[src/rtl/uart_rx.sv]
// UART receiver: recovers 8N1-style frames (DATA_BITS data bits, LSB first, no parity,
// one stop bit) from the asynchronous rx line and hands each byte to the consumer over a
// valid/ready handshake.
//
// Ports:
//   clk        system clock, all logic on posedge
//   rst        asynchronous active-low reset
//   rx         serial line, idle high, asynchronous to clk
//   rx_ready   consumer accepts the byte when rx_valid && rx_ready
//   rx_data    received byte, stable while rx_valid is high
//   rx_valid   byte available, held until accepted
//   frame_err  1-clk pulse: stop bit sampled low
//   overrun    1-clk pulse: good frame completed while the previous byte was still pending
//
// The oversample tick is derived locally from INITIAL_CLOCK / (BAUD * OVERSAMPLE_TIME).
// Byte, valid and error outputs are registered, so they appear 1 clk after the stop-sample
// tick.

module uart_rx #(
  parameter int unsigned INITIAL_CLOCK   = 100000000,
  parameter int unsigned BAUD            = 9600,
  parameter int unsigned OVERSAMPLE_TIME = 8,
  parameter int unsigned DATA_BITS       = 8
) (
  input  logic                 clk,
  input  logic                 rst,
  input  logic                 rx,
  input  logic                 rx_ready,
  output logic [DATA_BITS-1:0] rx_data,
  output logic                 rx_valid,
  output logic                 frame_err,
  output logic                 overrun
);

  // Tick divider: counter runs 0..Div and pulses tick on Div.
  localparam int unsigned Div  = INITIAL_CLOCK / (BAUD * OVERSAMPLE_TIME) - 1;
  localparam int unsigned DivW = (Div > 0) ? $clog2(Div + 1) : 1;
  localparam logic [DivW-1:0] DivMax = DivW'(Div);

  localparam int unsigned OsW = $clog2(OVERSAMPLE_TIME);
  localparam logic [OsW-1:0] OsHalf = OsW'(OVERSAMPLE_TIME / 2 - 1);
  localparam logic [OsW-1:0] OsLast = OsW'(OVERSAMPLE_TIME - 1);

  localparam int unsigned BitW = $clog2(DATA_BITS + 1);
  localparam logic [BitW-1:0] BitLast = BitW'(DATA_BITS - 1);

  typedef enum logic [2:0] {
    StIdle,
    StStart,
    StData,
    StStop,
    StWaitIdle
  } state_e;

  // Input synchronizer.
  logic rx_meta_q, rx_s_q;

  // Tick generator.
  logic [DivW-1:0] div_cnt_q, div_cnt_d;
  logic            tick;

  // Receive FSM.
  state_e               state_q, state_d;
  logic [OsW-1:0]       os_cnt_q, os_cnt_d;
  logic [BitW-1:0]      bit_cnt_q, bit_cnt_d;
  logic [DATA_BITS-1:0] shift_q, shift_d;
  logic                 good_frame;
  logic                 bad_frame;

  // Output / handshake registers.
  logic [DATA_BITS-1:0] rx_data_q, rx_data_d;
  logic                 rx_valid_q, rx_valid_d;
  logic                 frame_err_q, frame_err_d;
  logic                 overrun_q, overrun_d;
  logic                 accept;

  // ---------------------------------------------------------------------------------------
  // Two-flop synchronizer; resets to the idle (high) line level.
  // ---------------------------------------------------------------------------------------
  always_ff @(posedge clk or negedge rst) begin
    if (!rst) begin
      rx_meta_q <= 1'b1;
      rx_s_q    <= 1'b1;
    end else begin
      rx_meta_q <= rx;
      rx_s_q    <= rx_meta_q;
    end
  end

  // ---------------------------------------------------------------------------------------
  // Free-running oversample tick.
  // ---------------------------------------------------------------------------------------
  assign tick = (div_cnt_q == DivMax);

  always_comb begin
    div_cnt_d = div_cnt_q + 1'b1;
    if (tick) begin
      div_cnt_d = '0;
    end
  end

  always_ff @(posedge clk or negedge rst) begin
    if (!rst) begin
      div_cnt_q <= '0;
    end else begin
      div_cnt_q <= div_cnt_d;
    end
  end

  // ---------------------------------------------------------------------------------------
  // Receive FSM: state register.
  // ---------------------------------------------------------------------------------------
  always_ff @(posedge clk or negedge rst) begin
    if (!rst) begin
      state_q   <= StIdle;
      os_cnt_q  <= '0;
      bit_cnt_q <= '0;
      shift_q   <= '0;
    end else begin
      state_q   <= state_d;
      os_cnt_q  <= os_cnt_d;
      bit_cnt_q <= bit_cnt_d;
      shift_q   <= shift_d;
    end
  end

  // ---------------------------------------------------------------------------------------
  // Receive FSM: next state. Everything advances on tick except the WAIT_IDLE exit.
  // ---------------------------------------------------------------------------------------
  always_comb begin
    state_d    = state_q;
    os_cnt_d   = os_cnt_q;
    bit_cnt_d  = bit_cnt_q;
    shift_d    = shift_q;
    good_frame = 1'b0;
    bad_frame  = 1'b0;

    unique case (state_q)
      StIdle: begin
        if (tick && !rx_s_q) begin
          state_d  = StStart;
          os_cnt_d = '0;
        end
      end

      StStart: begin
        if (tick) begin
          if (os_cnt_q == OsHalf) begin
            // Mid start bit: a high line here means the falling edge was a glitch.
            if (rx_s_q) begin
              state_d = StIdle;
            end else begin
              state_d   = StData;
              os_cnt_d  = '0;
              bit_cnt_d = '0;
            end
          end else begin
            os_cnt_d = os_cnt_q + 1'b1;
          end
        end
      end

      StData: begin
        if (tick) begin
          if (os_cnt_q == OsLast) begin
            // LSB arrives first, so shifting in at the MSB leaves it at bit 0 at the end.
            shift_d   = {rx_s_q, shift_q[DATA_BITS-1:1]};
            os_cnt_d  = '0;
            bit_cnt_d = bit_cnt_q + 1'b1;
            if (bit_cnt_q == BitLast) begin
              state_d = StStop;
            end
          end else begin
            os_cnt_d = os_cnt_q + 1'b1;
          end
        end
      end

      StStop: begin
        if (tick) begin
          if (os_cnt_q == OsLast) begin
            os_cnt_d = '0;
            if (rx_s_q) begin
              good_frame = 1'b1;
              state_d    = StIdle;
            end else begin
              bad_frame = 1'b1;
              state_d   = StWaitIdle;
            end
          end else begin
            os_cnt_d = os_cnt_q + 1'b1;
          end
        end
      end

      StWaitIdle: begin
        // A held break must not be decoded as a stream of new start bits.
        if (rx_s_q) begin
          state_d = StIdle;
        end
      end

      default: begin
        state_d = StIdle;
      end
    endcase
  end

  // ---------------------------------------------------------------------------------------
  // Handshake and status outputs.
  // ---------------------------------------------------------------------------------------
  assign accept = rx_valid_q && rx_ready;

  always_comb begin
    rx_data_d   = rx_data_q;
    rx_valid_d  = rx_valid_q;
    frame_err_d = bad_frame;
    overrun_d   = 1'b0;

    if (accept) begin
      rx_valid_d = 1'b0;
    end

    if (good_frame) begin
      // An accept in the same clk frees the holding register for the new byte.
      if (!rx_valid_q || accept) begin
        rx_data_d  = shift_q;
        rx_valid_d = 1'b1;
      end else begin
        overrun_d = 1'b1;
      end
    end
  end

  always_ff @(posedge clk or negedge rst) begin
    if (!rst) begin
      rx_data_q   <= '0;
      rx_valid_q  <= 1'b0;
      frame_err_q <= 1'b0;
      overrun_q   <= 1'b0;
    end else begin
      rx_data_q   <= rx_data_d;
      rx_valid_q  <= rx_valid_d;
      frame_err_q <= frame_err_d;
      overrun_q   <= overrun_d;
    end
  end

  assign rx_data   = rx_data_q;
  assign rx_valid  = rx_valid_q;
  assign frame_err = frame_err_q;
  assign overrun   = overrun_q;

endmodule

[config.mk]
export PLATFORM = ihp-sg13g2
export DESIGN_NAME = uart_rx
export DESIGN_NICKNAME = d
export VERILOG_FILES = /design/src/rtl/uart_rx.sv
export SDC_FILE = /design/constraint.sdc
export NUM_CORES = 1
export LEC_CHECK = 0
export BUFFER_PORTS_ARGS = -buffer_cell sg13g2_buf_2
export CAP_MARGIN = 5
export CORE_MARGIN = 22
export CORE_UTILIZATION = 50
export CTS_CLUSTER_SIZE = 6
export DETAILED_ROUTE_END_ITERATION = 10
export PLACE_DENSITY_LB_ADDON = 0.1
export SETUP_SLACK_MARGIN = 0.15
export SYNTH_ARGS = -nofsm -noshare
export SYNTH_HDL_FRONTEND = slang
export SYNTH_SLANG_ARGS = --single-unit
[constraint.sdc]
create_clock -name clk -period 1.5 [get_ports clk]
set_input_delay 0.3 -clock clk [delete_from_list [all_inputs] [get_ports clk]]
set_output_delay 0.3 -clock clk [all_outputs]
set_load 0.01 [all_outputs]
==> results of run 1 <==
cell type report:
type	count	area, µm²
clock buffer	9	131
clock inverter	6	32.7
inverter	14	78.0
fill	371	3080
timing repair buffer	28	243
sequential	42	2060
multi-input combinational	130	1440
logic make-up after synthesis:
kind of cell	count (synthesis)	share of synthesized area [%]
flops	42	56.3
simple gates	87	22.8
compound gates	17	4.77
mux	16	7.95
buf+inv	20	4.22
xor+xnor	10	3.97
routing by layer:
layer	wire, µm	vias up	share of wire (%)
Metal1	-	773	-
Metal2	2870	655	53
Metal3	2350	36	44
Metal4	154	0	2.9
Metal5	0	-	0
flip-flops by register name, summed over array words and instances, names as in the netlist:
name	count
state_q	3
rx_s_q	1
os_cnt_q	3
bit_cnt_q	4
shift_q	8
rx_meta_q	1
rx_data	8
overrun	1
rx_valid	1
frame_err	1
div_cnt_q	11
timing repair:
action                                  in CTS  in global routing
resized for setup                            0                  2
setup buffers                                0                  2
endpoints found under the setup margin       0                 16
synthesized netlist by cell type, types with 3 or more instances:
cell,number
nor2_1,10
o21ai_1,7
a22oi_1,4
inv_1,13
dfrbpq_1,42
a21oi_1,3
nor4_1,3
and2_1,7
mux2_1,16
and4_1,3
nand2_1,15
and3_1,3
nor3_1,6
nand3_1,17
nand2b_1,6
nand4_1,6
xnor2_1,9
layout by cell type (no fill, tap or decap), types with 2 or more instances in the layout:
| cell | synthesis | final |
|---|---|---|
| a21o_1 | 2 | 2 |
| a21oi_1 | 3 | 3 |
| a22oi_1 | 4 | 4 |
| and2_1 | 7 | 7 |
| and3_1 | 3 | 3 |
| and4_1 | 3 | 3 |
| buf_1 | 2 | 9 |
| buf_2 | 1 | 18 |
| buf_4 | 2 | 10 |
| dfrbpq_1 | 42 | 42 |
| inv_1 | 13 | 19 |
| mux2_1 | 16 | 16 |
| nand2_1 | 15 | 15 |
| nand2b_1 | 6 | 6 |
| nand3_1 | 17 | 17 |
| nand4_1 | 6 | 6 |
| nor2_1 | 10 | 10 |
| nor2b_1 | 2 | 2 |
| nor3_1 | 6 | 6 |
| nor4_1 | 3 | 3 |
| nor4_2 | 2 | 2 |
| o21ai_1 | 7 | 7 |
| or2_1 | 2 | 2 |
| xnor2_1 | 9 | 9 |
per-stage QoR:
| stage | area (µm²) | hold WS [ps] |
|---|---|---|
| after floorplan | 3650 | 184 |
| after global routing | 3980 | 145 |
| final | 3980 | 176 |
| after detailed placement | 3800 | 186 |
| after global placement | 3800 | 185 |
| after CTS | 3960 | 163 |
how the worst max path moves through the flow:
stage | start | slack [ps] | to
after floorplan | div_cnt_q[5] | 440 | rx_data[0]
after global placement | div_cnt_q[5] | 230 | rx_data[0]
after detailed placement | div_cnt_q[5] | 180 | rx_data[4]
after CTS | div_cnt_q[5] | 150 | rx_data[4]
after global routing | div_cnt_q[6] | 170 | rx_data[1]
final | div_cnt_q[6] | 260 | rx_data[4]
power by group through the flow:
stage	clock network, mW	registers [mW]	logic, mW
after floorplan	0	1.52	0.00442
after global placement	0	1.52	0.0261
after detailed placement	0	1.52	0.0266
after CTS	0.504	1.50	0.0267
after global routing	0.549	1.50	0.0291
final	0.481	1.50	0.0262
==> impl_metrics.xml, run 1 <==
<?xml version="1.0" encoding="UTF-8"?>
<metrics>
  <group name="run_status">
    <metric name="status" unit="">finished clean</metric>
  </group>
  <group name="die">
    <metric name="num_rows" unit="">22</metric>
    <metric name="initial_standard_cell_utilization_of_the_core" unit="%">51.7</metric>
    <metric name="i_o_pin_count" unit="">15</metric>
    <metric name="die_x" unit="µm">129</metric>
    <metric name="dieArea" unit="mm²">0.0168</metric>
    <metric name="die_h" unit="µm">129</metric>
    <metric name="coreArea" unit="mm²">0.00707</metric>
    <metric name="tap-cell-count" unit="">0</metric>
  </group>
  <group name="cells_and_area">
    <metric name="post_route_cells_drive_above_1_share" unit="%">14.4</metric>
    <metric name="finish.utilization" unit="%">56.4</metric>
    <metric name="fin_cells" unit="">229</metric>
    <metric name="area_added_between_synthesis_and_finish" unit="%">9.04</metric>
    <metric name="antenna-diode-count" unit="">0</metric>
    <metric name="layout_net_count" unit="">229</metric>
  </group>
  <group name="routing">
    <metric name="route.detailed.wl_per_inst" unit="µm">23.4</metric>
    <metric name="antenna_violating_nets_post_route" unit="">0</metric>
    <metric name="firstDrtPassIters" unit="">4</metric>
    <metric name="drc" unit="">0</metric>
    <metric name="totalWireLength" unit="mm">5.37</metric>
    <metric name="vias" unit="">1464</metric>
    <metric name="routed_via_density" unit="">6.39</metric>
    <metric name="detail_route.iter0.violations" unit="">85</metric>
  </group>
  <group name="sta">
    <metric name="fin_worst_skew" unit="ps">6.19</metric>
    <metric name="report.final.setup_viol" unit="">0</metric>
    <metric name="timing.max_slew.rel_slack" unit="%">87.9</metric>
    <metric name="fin_ws" unit="ps">262</metric>
    <metric name="fanout_violations" unit="">0</metric>
    <metric name="setup-tns-final" unit="ps">0</metric>
    <metric name="final_period_minus_worst_setup_slack" unit="ps">1240</metric>
    <metric name="final_max_slew_violation_count" unit="">0</metric>
    <metric name="grt_setup_unrepaired" unit="">false</metric>
    <metric name="worstMarginPinSlew" unit="ps">304</metric>
    <metric name="fin_crit_sh" unit="%">82.5</metric>
    <metric name="clock.fmax" unit="MHz">808</metric>
    <metric name="hold_viol_final" unit="">0</metric>
  </group>
  <group name="placement">
    <metric name="port_buffers" unit="">14</metric>
    <metric name="placed_cells_incl_taps" unit="">212</metric>
    <metric name="hpwl" unit="mm">4.00</metric>
    <metric name="detailedPlace.worstSlack" unit="ps">182</metric>
    <metric name="gpl.final_weighted_congestion" unit="">0.464</metric>
  </group>
  <group name="logic_synthesis">
    <metric name="synth_largest_area_cell" unit="">dfrbpq_1</metric>
    <metric name="mappedNetlistArea" unit="mm²">0.00365</metric>
    <metric name="ys.flop_type" unit="">dfrbpq_1</metric>
    <metric name="synth_sequential_area_ratio" unit="%">56.3</metric>
    <metric name="yosysWarningCount" unit="">1</metric>
    <metric name="yosys.area.top_type_share" unit="%">56.3</metric>
    <metric name="synth_cell_type_count" unit="">33</metric>
    <metric name="synth.net_count" unit="">196</metric>
    <metric name="synth.ff_latch_count" unit="">42</metric>
    <metric name="netlist_top_cells_area" unit="">dfrbpq_1 (56%), mux2_1 (7.9%), nand3_1 (4.2%)</metric>
    <metric name="synthesis.area_per_instance" unit="µm²">19.0</metric>
    <metric name="synthesis.instances" unit="">192</metric>
  </group>
  <group name="clock_network">
    <metric name="post_cts_hold_buffer_count" unit="">0</metric>
    <metric name="maximum_number_of_buffers_from_clock_root_to_sink" unit="">2</metric>
    <metric name="cts.sink_count" unit="">42</metric>
    <metric name="cts_tree" unit="">done</metric>
    <metric name="clock_tree_root_buffer_cell" unit="">buf_4</metric>
    <metric name="cts_htree_levels" unit="">3</metric>
    <metric name="clk_latency" unit="ps">230</metric>
    <metric name="cts.clk_slew.worst_paths" unit="ps">40</metric>
    <metric name="cts_buffers" unit="">9</metric>
  </group>
  <group name="pwr">
    <metric name="internal_power" unit="mW">1.74</metric>
    <metric name="vdd_ir_drop_max" unit="V">0.00528</metric>
    <metric name="powerDensity" unit="mW/mm²">505</metric>
    <metric name="power" unit="mW">2.01</metric>
    <metric name="comb_power_share" unit="%">1.3</metric>
    <metric name="p_leak" unit="nW">212</metric>
    <metric name="switching_share" unit="%">13.3</metric>
    <metric name="sequentialPowerShare" unit="%">74.8</metric>
    <metric name="clock_power_share" unit="%">23.9</metric>
    <metric name="power.net_switching" unit="mW">0.268</metric>
  </group>
  <group name="setup_path">
    <metric name="worst-r2r-cell-count" unit="">6</metric>
    <metric name="critPathArrivalTime" unit="ps">1340</metric>
    <metric name="r2r-end" unit="">rx_data[4]</metric>
    <metric name="crit_path_max_incr_delay" unit="ps">220</metric>
    <metric name="startpoint_type" unit="">flop</metric>
    <metric name="crit_type" unit="">reg -&gt; reg</metric>
    <metric name="r2r_slack" unit="ps">260</metric>
    <metric name="path_buf_inv" unit="">1</metric>
    <metric name="worst_r2r_startpoint" unit="">div_cnt_q[6]</metric>
    <metric name="worstPathRequired" unit="ps">1610</metric>
    <metric name="timing.critical_path.slowest_stage_cell" unit="">dfrbpq_1</metric>
    <metric name="worst-path-max-fanout" unit="">8</metric>
    <metric name="critical_path.endpoint_type" unit="">flop</metric>
    <metric name="worstPathCellList" unit="">or2_1, nor4_2, and2_1, nand3_1, buf_2, mux2_1</metric>
    <metric name="critical-path-top-delay-family" unit="">simple AND/OR/NAND/NOR gates</metric>
    <metric name="cp.depth" unit="">6</metric>
  </group>
  <group name="grt">
    <metric name="initial_antenna_violation_count" unit="">0</metric>
    <metric name="grt_use_metal2" unit="%">12.4</metric>
    <metric name="overflow_left_after_global_routing" unit="">0</metric>
    <metric name="grt_first_pass_wirelength" unit="mm">8.73</metric>
    <metric name="grt_start_max_net_pins" unit="">9</metric>
    <metric name="grt_pass1_vias" unit="">1472</metric>
    <metric name="grt.metal4_usage" unit="%">0</metric>
    <metric name="globalRoutemetal3Util" unit="%">7.44</metric>
    <metric name="busiest_layer" unit="">Metal2</metric>
    <metric name="globalRouteTotalUtil" unit="%">4.81</metric>
  </group>
  <group name="job">
    <metric name="max-cap-violations" unit="">0</metric>
  </group>
  <group name="worst_hold_path">
    <metric name="worstHoldStart" unit="">rx</metric>
    <metric name="worst_hold_path_type" unit="">in -&gt; reg</metric>
    <metric name="holdPathStages" unit="">2</metric>
    <metric name="whs_endpoint" unit="">rx_meta_q</metric>
  </group>
</metrics>
No activity file was read; power rests on OpenSTA's default activity.
==> run 2, diff against run 1 <==
==> constraint.sdc (replaced) <==
create_clock -name clk -period 1.07 [get_ports clk]
set_input_delay 0.214 -clock clk [delete_from_list [all_inputs] [get_ports clk]]
set_output_delay 0.214 -clock clk [all_outputs]
set_load 0.01 [all_outputs]
==> run 2 against run 1 <==
The flow now finishes with violations (negative setup slack). Flip-flop and latch count stayed put. Clock power up 43%. Routed wire length rose by 13%. Highest routed layer unchanged.
==> impl_metrics.xml, run 2 (synthesized netlist as in run 1, its figures left out) <==
<?xml version="1.0" encoding="UTF-8"?>
<metrics>
  <group name="routing">
    <metric name="detail_route.iter0.violations" unit="">80</metric>
    <metric name="firstDrtPassIters" unit="">4</metric>
    <metric name="antenna_violating_nets_post_route" unit="">0</metric>
    <metric name="route.detailed.wl_per_inst" unit="µm">22.2</metric>
    <metric name="drc" unit="">0</metric>
    <metric name="routed_via_density" unit="">5.81</metric>
    <metric name="totalWireLength" unit="mm">6.04</metric>
    <metric name="vias" unit="">1581</metric>
  </group>
  <group name="pwr">
    <metric name="powerDensity" unit="mW/mm²">629</metric>
    <metric name="vdd_ir_drop_max" unit="V">0.00658</metric>
    <metric name="p_leak" unit="nW">187</metric>
  </group>
  <group name="grt">
    <metric name="initial_antenna_violation_count" unit="">0</metric>
    <metric name="grt_start_max_net_pins" unit="">9</metric>
    <metric name="globalRouteTotalUtil" unit="%">5.31</metric>
    <metric name="overflow_left_after_global_routing" unit="">0</metric>
    <metric name="grt_first_pass_wirelength" unit="mm">9.57</metric>
    <metric name="grt_pass1_vias" unit="">1622</metric>
  </group>
  <group name="placement">
    <metric name="detailedPlace.worstSlack" unit="ps">-42.8</metric>
    <metric name="port_buffers" unit="">14</metric>
    <metric name="gpl.final_weighted_congestion" unit="">0.474</metric>
    <metric name="hpwl" unit="mm">4.48</metric>
    <metric name="placed_cells_incl_taps" unit="">242</metric>
    <metric name="place_area" unit="mm²">0.00405</metric>
  </group>
  <group name="cells_and_area">
    <metric name="stdcell_area" unit="mm²">0.00451</metric>
    <metric name="antenna-diode-count" unit="">0</metric>
    <metric name="layout.cells.most_common" unit="">buf_1</metric>
    <metric name="layout_net_count" unit="">271</metric>
    <metric name="finish.utilization" unit="%">63.8</metric>
    <metric name="most_flops_register" unit="">div_cnt_q</metric>
    <metric name="layout_common_cells" unit="">buf_1 (38), dfrbpq_1 (33), buf_2 (24), inv_1 (17), nand3_1 (17)</metric>
    <metric name="fillerInstances" unit="">356</metric>
    <metric name="post_route_cells_drive_above_1_share" unit="%">28.3</metric>
    <metric name="largest_register_ff_count" unit="">11</metric>
    <metric name="area_added_between_synthesis_and_finish" unit="%">23.4</metric>
    <metric name="fin_cells" unit="">272</metric>
  </group>
  <group name="die">
    <metric name="coreArea" unit="mm²">0.00707</metric>
    <metric name="dieArea" unit="mm²">0.0168</metric>
    <metric name="tap-cell-count" unit="">0</metric>
    <metric name="initial_standard_cell_utilization_of_the_core" unit="%">51.7</metric>
    <metric name="die_x" unit="µm">129</metric>
    <metric name="i_o_pin_count" unit="">15</metric>
    <metric name="num_rows" unit="">22</metric>
    <metric name="die_h" unit="µm">129</metric>
  </group>
  <group name="sta">
    <metric name="worstMarginPinSlew" unit="ps">231</metric>
    <metric name="report.final.setup_viol" unit="">14</metric>
    <metric name="timing.max_slew.rel_slack" unit="%">90.8</metric>
    <metric name="grt_setup_unrepaired" unit="">true</metric>
    <metric name="fanout_violations" unit="">0</metric>
    <metric name="hold_viol_final" unit="">0</metric>
    <metric name="whs" unit="ps">98.1</metric>
    <metric name="fin_ws" unit="ps">-22.7</metric>
    <metric name="clock.fmax" unit="MHz">915</metric>
    <metric name="fin_crit_sh" unit="%">102</metric>
    <metric name="final_max_slew_violation_count" unit="">0</metric>
    <metric name="fin_worst_skew" unit="ps">7.66</metric>
    <metric name="final_period_minus_worst_setup_slack" unit="ps">1090</metric>
  </group>
  <group name="clock_network">
    <metric name="cts_tree" unit="">done</metric>
    <metric name="post_cts_hold_buffer_count" unit="">0</metric>
    <metric name="cts_buffers" unit="">9</metric>
    <metric name="maximum_number_of_buffers_from_clock_root_to_sink" unit="">2</metric>
    <metric name="clk_latency" unit="ps">230</metric>
    <metric name="cts.sink_count" unit="">42</metric>
    <metric name="cts_htree_levels" unit="">3</metric>
    <metric name="cts.clk_slew.worst_paths" unit="ps">40</metric>
    <metric name="clock_tree_root_buffer_cell" unit="">buf_4</metric>
  </group>
  <group name="setup_path">
    <metric name="worstPathRequired" unit="ps">1180</metric>
    <metric name="critPathArrivalTime" unit="ps">1200</metric>
    <metric name="crit_type" unit="">reg -&gt; reg</metric>
    <metric name="critical_path.endpoint_type" unit="">flop</metric>
    <metric name="worst-path-max-fanout" unit="">4</metric>
    <metric name="startpoint_type" unit="">flop</metric>
  </group>
  <group name="worst_hold_path">
    <metric name="worst_hold_path_type" unit="">in -&gt; reg</metric>
  </group>
  <group name="run_status">
    <metric name="failing_checks" unit="">negative setup slack</metric>
    <metric name="status" unit="">finished, violations left</metric>
  </group>
  <group name="job">
    <metric name="max-cap-violations" unit="">0</metric>
  </group>
</metrics>
run 2: report_power, final:
group | internal [mW] | switching (mW)
Clock | 0.336 | 0.352
Sequential | 2.10 | 0.00325
Combinational | 0.0130 | 0.0259
run 2: path summary, 6_finish.rpt:
kind	slack [ps]	start	depth (start not counted)	endpoint
max reg2reg	-20	div_cnt_q[5]	6	bit_cnt_q[2]
min	100	rx	2	rx_meta_q
min reg2reg	190	rx_meta_q	0	rx_s_q
min in group asynchronous	210	rst	1	rx_s_q
max	-20	div_cnt_q[5]	6	bit_cnt_q[2]
max in group asynchronous	550	rst	2	rx_data[0]
run 2: metal layers:
layer | vias to the layer above | GRT usage, % | wire, µm
Metal4 | 0 | 0 | 127
Metal2 | 700 | 14.7 | 3420
Metal5 | - | 0 | 0
Metal3 | 22 | 7.49 | 2490
Metal1 | 859 | - | -
run 2: final cells by class:
type / instances / area (µm²) / area share, %
Timing Repair Buffer: 70 / 662 / 14.7
Inverter: 14 / 81.6 / 1.81
Clock buffer: 10 / 138 / 3.06
Clock inverter: 6 / 32.7 / 0.725
Multi-Input combinational cell: 130 / 1520 / 33.7
Sequential cell: 42 / 2070 / 46.0
run 2: metrics by stage:
| stage | power, mW | TNS, ps |
|---|---|---|
| floorplan | 2.14 | 0 |
| global placement | 2.17 | -19.5 |
| detailed placement | 2.17 | -314 |
| CTS | 2.86 | -276 |
| global route | 2.91 | -1930 |
| finish | 2.84 | -145 |
run 2: what timing repair did:
item	in CTS	in global routing
endpoints found under the setup margin	38	38
pin swaps	10	18
setup buffers	9	5
gates resized for setup	26	16
run 2: critical path: stages, from the launching register on:
cell and delay (ps):
dfrbpq_2 190, nand2b_1 90, nor4_2 180, buf_2 140, and4_2 190, and2_2 130, o21ai_1 50
==> run 3, diff against run 2 <==
--- a/config.mk
+++ b/config.mk
@@ -11,6 +11,7 @@
 export CORE_UTILIZATION = 50
 export CTS_CLUSTER_SIZE = 6
 export DETAILED_ROUTE_END_ITERATION = 10
+export HOLD_SLACK_MARGIN = 0.12
 export PLACE_DENSITY_LB_ADDON = 0.1
 export SETUP_SLACK_MARGIN = 0.15
 export SYNTH_ARGS = -nofsm -noshare
==> run 3 against run 2 <==
The run still ends with negative setup slack unresolved. Largest power group unchanged. Flip-flop and latch count is the same. Largest cell class unchanged. Clock skew is essentially flat. Utilization grew 0.23 points. Highest routed layer unchanged. Critical endpoint unchanged. Sequential power is essentially flat. Non-clock buffer count grew 1.
==> impl_metrics.xml, run 3 (synthesized netlist as in run 1, its figures left out) <==
<?xml version="1.0" encoding="UTF-8"?>
<metrics>
  <group name="die">
    <metric name="die_x" unit="µm">129</metric>
    <metric name="die_h" unit="µm">129</metric>
    <metric name="num_rows" unit="">22</metric>
    <metric name="initial_standard_cell_utilization_of_the_core" unit="%">51.7</metric>
    <metric name="tap-cell-count" unit="">0</metric>
    <metric name="i_o_pin_count" unit="">15</metric>
    <metric name="coreArea" unit="mm²">0.00707</metric>
    <metric name="dieArea" unit="mm²">0.0168</metric>
  </group>
  <group name="pwr">
    <metric name="comb_power_share" unit="%">1.5</metric>
    <metric name="sequentialPowerShare" unit="%">74.4</metric>
    <metric name="vdd_ir_drop_max" unit="V">0.00651</metric>
    <metric name="power.net_switching" unit="mW">0.379</metric>
    <metric name="switching_share" unit="%">13.4</metric>
    <metric name="clock_power_share" unit="%">24.2</metric>
    <metric name="powerDensity" unit="mW/mm²">627</metric>
    <metric name="internal_power" unit="mW">2.46</metric>
    <metric name="p_leak" unit="nW">187</metric>
  </group>
  <group name="sta">
    <metric name="fin_ws" unit="ps">-23.3</metric>
    <metric name="fin_crit_sh" unit="%">102</metric>
    <metric name="timing.max_slew.rel_slack" unit="%">90.9</metric>
    <metric name="whs" unit="ps">187</metric>
    <metric name="fanout_violations" unit="">0</metric>
    <metric name="clock.fmax" unit="MHz">915</metric>
    <metric name="final_period_minus_worst_setup_slack" unit="ps">1090</metric>
    <metric name="setup-tns-final" unit="ps">-136</metric>
    <metric name="hold_viol_final" unit="">0</metric>
    <metric name="worstMarginPinSlew" unit="ps">228</metric>
    <metric name="report.final.setup_viol" unit="">14</metric>
    <metric name="fin_worst_skew" unit="ps">7.76</metric>
    <metric name="final_max_slew_violation_count" unit="">0</metric>
    <metric name="grt_setup_unrepaired" unit="">true</metric>
  </group>
  <group name="setup_path">
    <metric name="worstPathCellList" unit="">nand2b_1, nor4_2, buf_2, and4_2, and2_2, o21ai_1</metric>
    <metric name="critPathArrivalTime" unit="ps">1200</metric>
    <metric name="critical_path.endpoint_type" unit="">flop</metric>
    <metric name="crit_path_max_incr_delay" unit="ps">190</metric>
    <metric name="path_buf_inv" unit="">1</metric>
    <metric name="startpoint_type" unit="">flop</metric>
    <metric name="worst-path-max-fanout" unit="">4</metric>
    <metric name="crit_type" unit="">reg -&gt; reg</metric>
    <metric name="critical-path-top-delay-family" unit="">simple AND/OR/NAND/NOR gates</metric>
    <metric name="worstPathRequired" unit="ps">1180</metric>
    <metric name="timing.critical_path.slowest_stage_cell" unit="">dfrbpq_2</metric>
  </group>
  <group name="clock_network">
    <metric name="maximum_number_of_buffers_from_clock_root_to_sink" unit="">2</metric>
    <metric name="cts_buffers" unit="">9</metric>
    <metric name="cts.clk_slew.worst_paths" unit="ps">50</metric>
    <metric name="cts_htree_levels" unit="">3</metric>
    <metric name="cts_tree" unit="">done</metric>
    <metric name="cts.sink_count" unit="">42</metric>
    <metric name="clk_latency" unit="ps">230</metric>
    <metric name="clock_tree_root_buffer_cell" unit="">buf_4</metric>
  </group>
  <group name="cells_and_area">
    <metric name="stdcell_area" unit="mm²">0.00452</metric>
    <metric name="post_route_cells_drive_above_1_share" unit="%">28.2</metric>
    <metric name="finish.utilization" unit="%">64.0</metric>
    <metric name="largest_register_ff_count" unit="">11</metric>
    <metric name="layout_net_count" unit="">272</metric>
    <metric name="layout.cells.most_common" unit="">buf_1</metric>
    <metric name="antenna-diode-count" unit="">0</metric>
    <metric name="layout_common_cells" unit="">buf_1 (38), dfrbpq_1 (33), buf_2 (24), inv_1 (17), nand3_1 (17)</metric>
    <metric name="most_flops_register" unit="">div_cnt_q</metric>
    <metric name="fin_cells" unit="">273</metric>
    <metric name="area_added_between_synthesis_and_finish" unit="%">23.8</metric>
  </group>
  <group name="placement">
    <metric name="port_buffers" unit="">14</metric>
    <metric name="gpl.final_weighted_congestion" unit="">0.474</metric>
    <metric name="hpwl" unit="mm">4.48</metric>
    <metric name="place_area" unit="mm²">0.00405</metric>
    <metric name="placed_cells_incl_taps" unit="">242</metric>
  </group>
  <group name="routing">
    <metric name="totalWireLength" unit="mm">6.05</metric>
    <metric name="route.top_layer_used" unit="">Metal4</metric>
    <metric name="wl_metal2" unit="mm">3.41</metric>
    <metric name="route.detailed.wl_per_inst" unit="µm">22.2</metric>
    <metric name="drc" unit="">0</metric>
    <metric name="wl_metal4" unit="µm">133</metric>
    <metric name="firstDrtPassIters" unit="">4</metric>
    <metric name="detail_route.iter0.violations" unit="">86</metric>
    <metric name="routed_via_density" unit="">5.84</metric>
    <metric name="antenna_violating_nets_post_route" unit="">0</metric>
    <metric name="detailroute.wirelength.metal3" unit="mm">2.50</metric>
    <metric name="vias" unit="">1593</metric>
  </group>
  <group name="worst_hold_path">
    <metric name="worst_hold_path_type" unit="">reg -&gt; reg</metric>
  </group>
  <group name="grt">
    <metric name="grt_pass1_vias" unit="">1626</metric>
    <metric name="grt_start_max_net_pins" unit="">9</metric>
    <metric name="overflow_left_after_global_routing" unit="">0</metric>
    <metric name="globalRouteTotalUtil" unit="%">5.32</metric>
    <metric name="grt_first_pass_wirelength" unit="mm">9.60</metric>
    <metric name="initial_antenna_violation_count" unit="">0</metric>
  </group>
  <group name="job">
    <metric name="max-cap-violations" unit="">0</metric>
  </group>
  <group name="run_status">
    <metric name="status" unit="">finished, violations left</metric>
    <metric name="failing_checks" unit="">negative setup slack</metric>
  </group>
</metrics>
[run 3: metal layers]
layer   vias up  GRT usage [%]
Metal3       28           7.51
Metal2      703           14.7
Metal1      862              -
Metal5        -              0
Metal4        0              0
[run 3: final timing paths]
check	cells past startpoint	to	from	slack (ps)
worst max-delay path	6	bit_cnt_q[2]	div_cnt_q[5]	-20
worst min-delay path	0	rx_s_q	rx_meta_q	190
worst max register to register	6	bit_cnt_q[2]	div_cnt_q[5]	-20
worst min register to register	0	rx_s_q	rx_meta_q	190
max in group asynchronous	2	rx_data[0]	rst	550
min in group asynchronous	1	rx_s_q	rst	210
[run 3: layout make-up]
cell class                 instances  area (µm²)
multi-input combinational        130        1520
clock buffer                      10         138
sequential                        42        2070
fill                             354        2540
inverter                          14        81.6
timing repair buffer              71         679
clock inverter                     6        32.7
[run 3: metrics by stage]
step	power [mW]	setup slack [ps]
6_report	2.83	-23.3
5_1_grt	2.91	-97.5
4_1_cts	2.86	-29.3
3_5_place_dp	2.17	-42.8
3_3_place_gp	2.17	-4.16
2_1_floorplan	2.14	18.0
[run 3: timing repair]
| item | 4_1_cts | 5_1_grt |
|---|---|---|
| endpoints found under the setup margin | 38 | 38 |
| hold endpoints to repair | 1 | 0 |
| gates resized for setup | 26 | 16 |
| hold buffers | 1 | 0 |
| pin swaps | 10 | 18 |
| setup buffers | 9 | 5 |
[run 3: power groups by stage]
stage,combinational [mW],clock (mW),sequential [mW]
floorplan,0.00620,0,2.13
global placement,0.0377,0,2.13
detailed placement,0.0396,0,2.13
CTS,0.0421,0.712,2.11
global route,0.0450,0.762,2.11
finish,0.0412,0.685,2.11
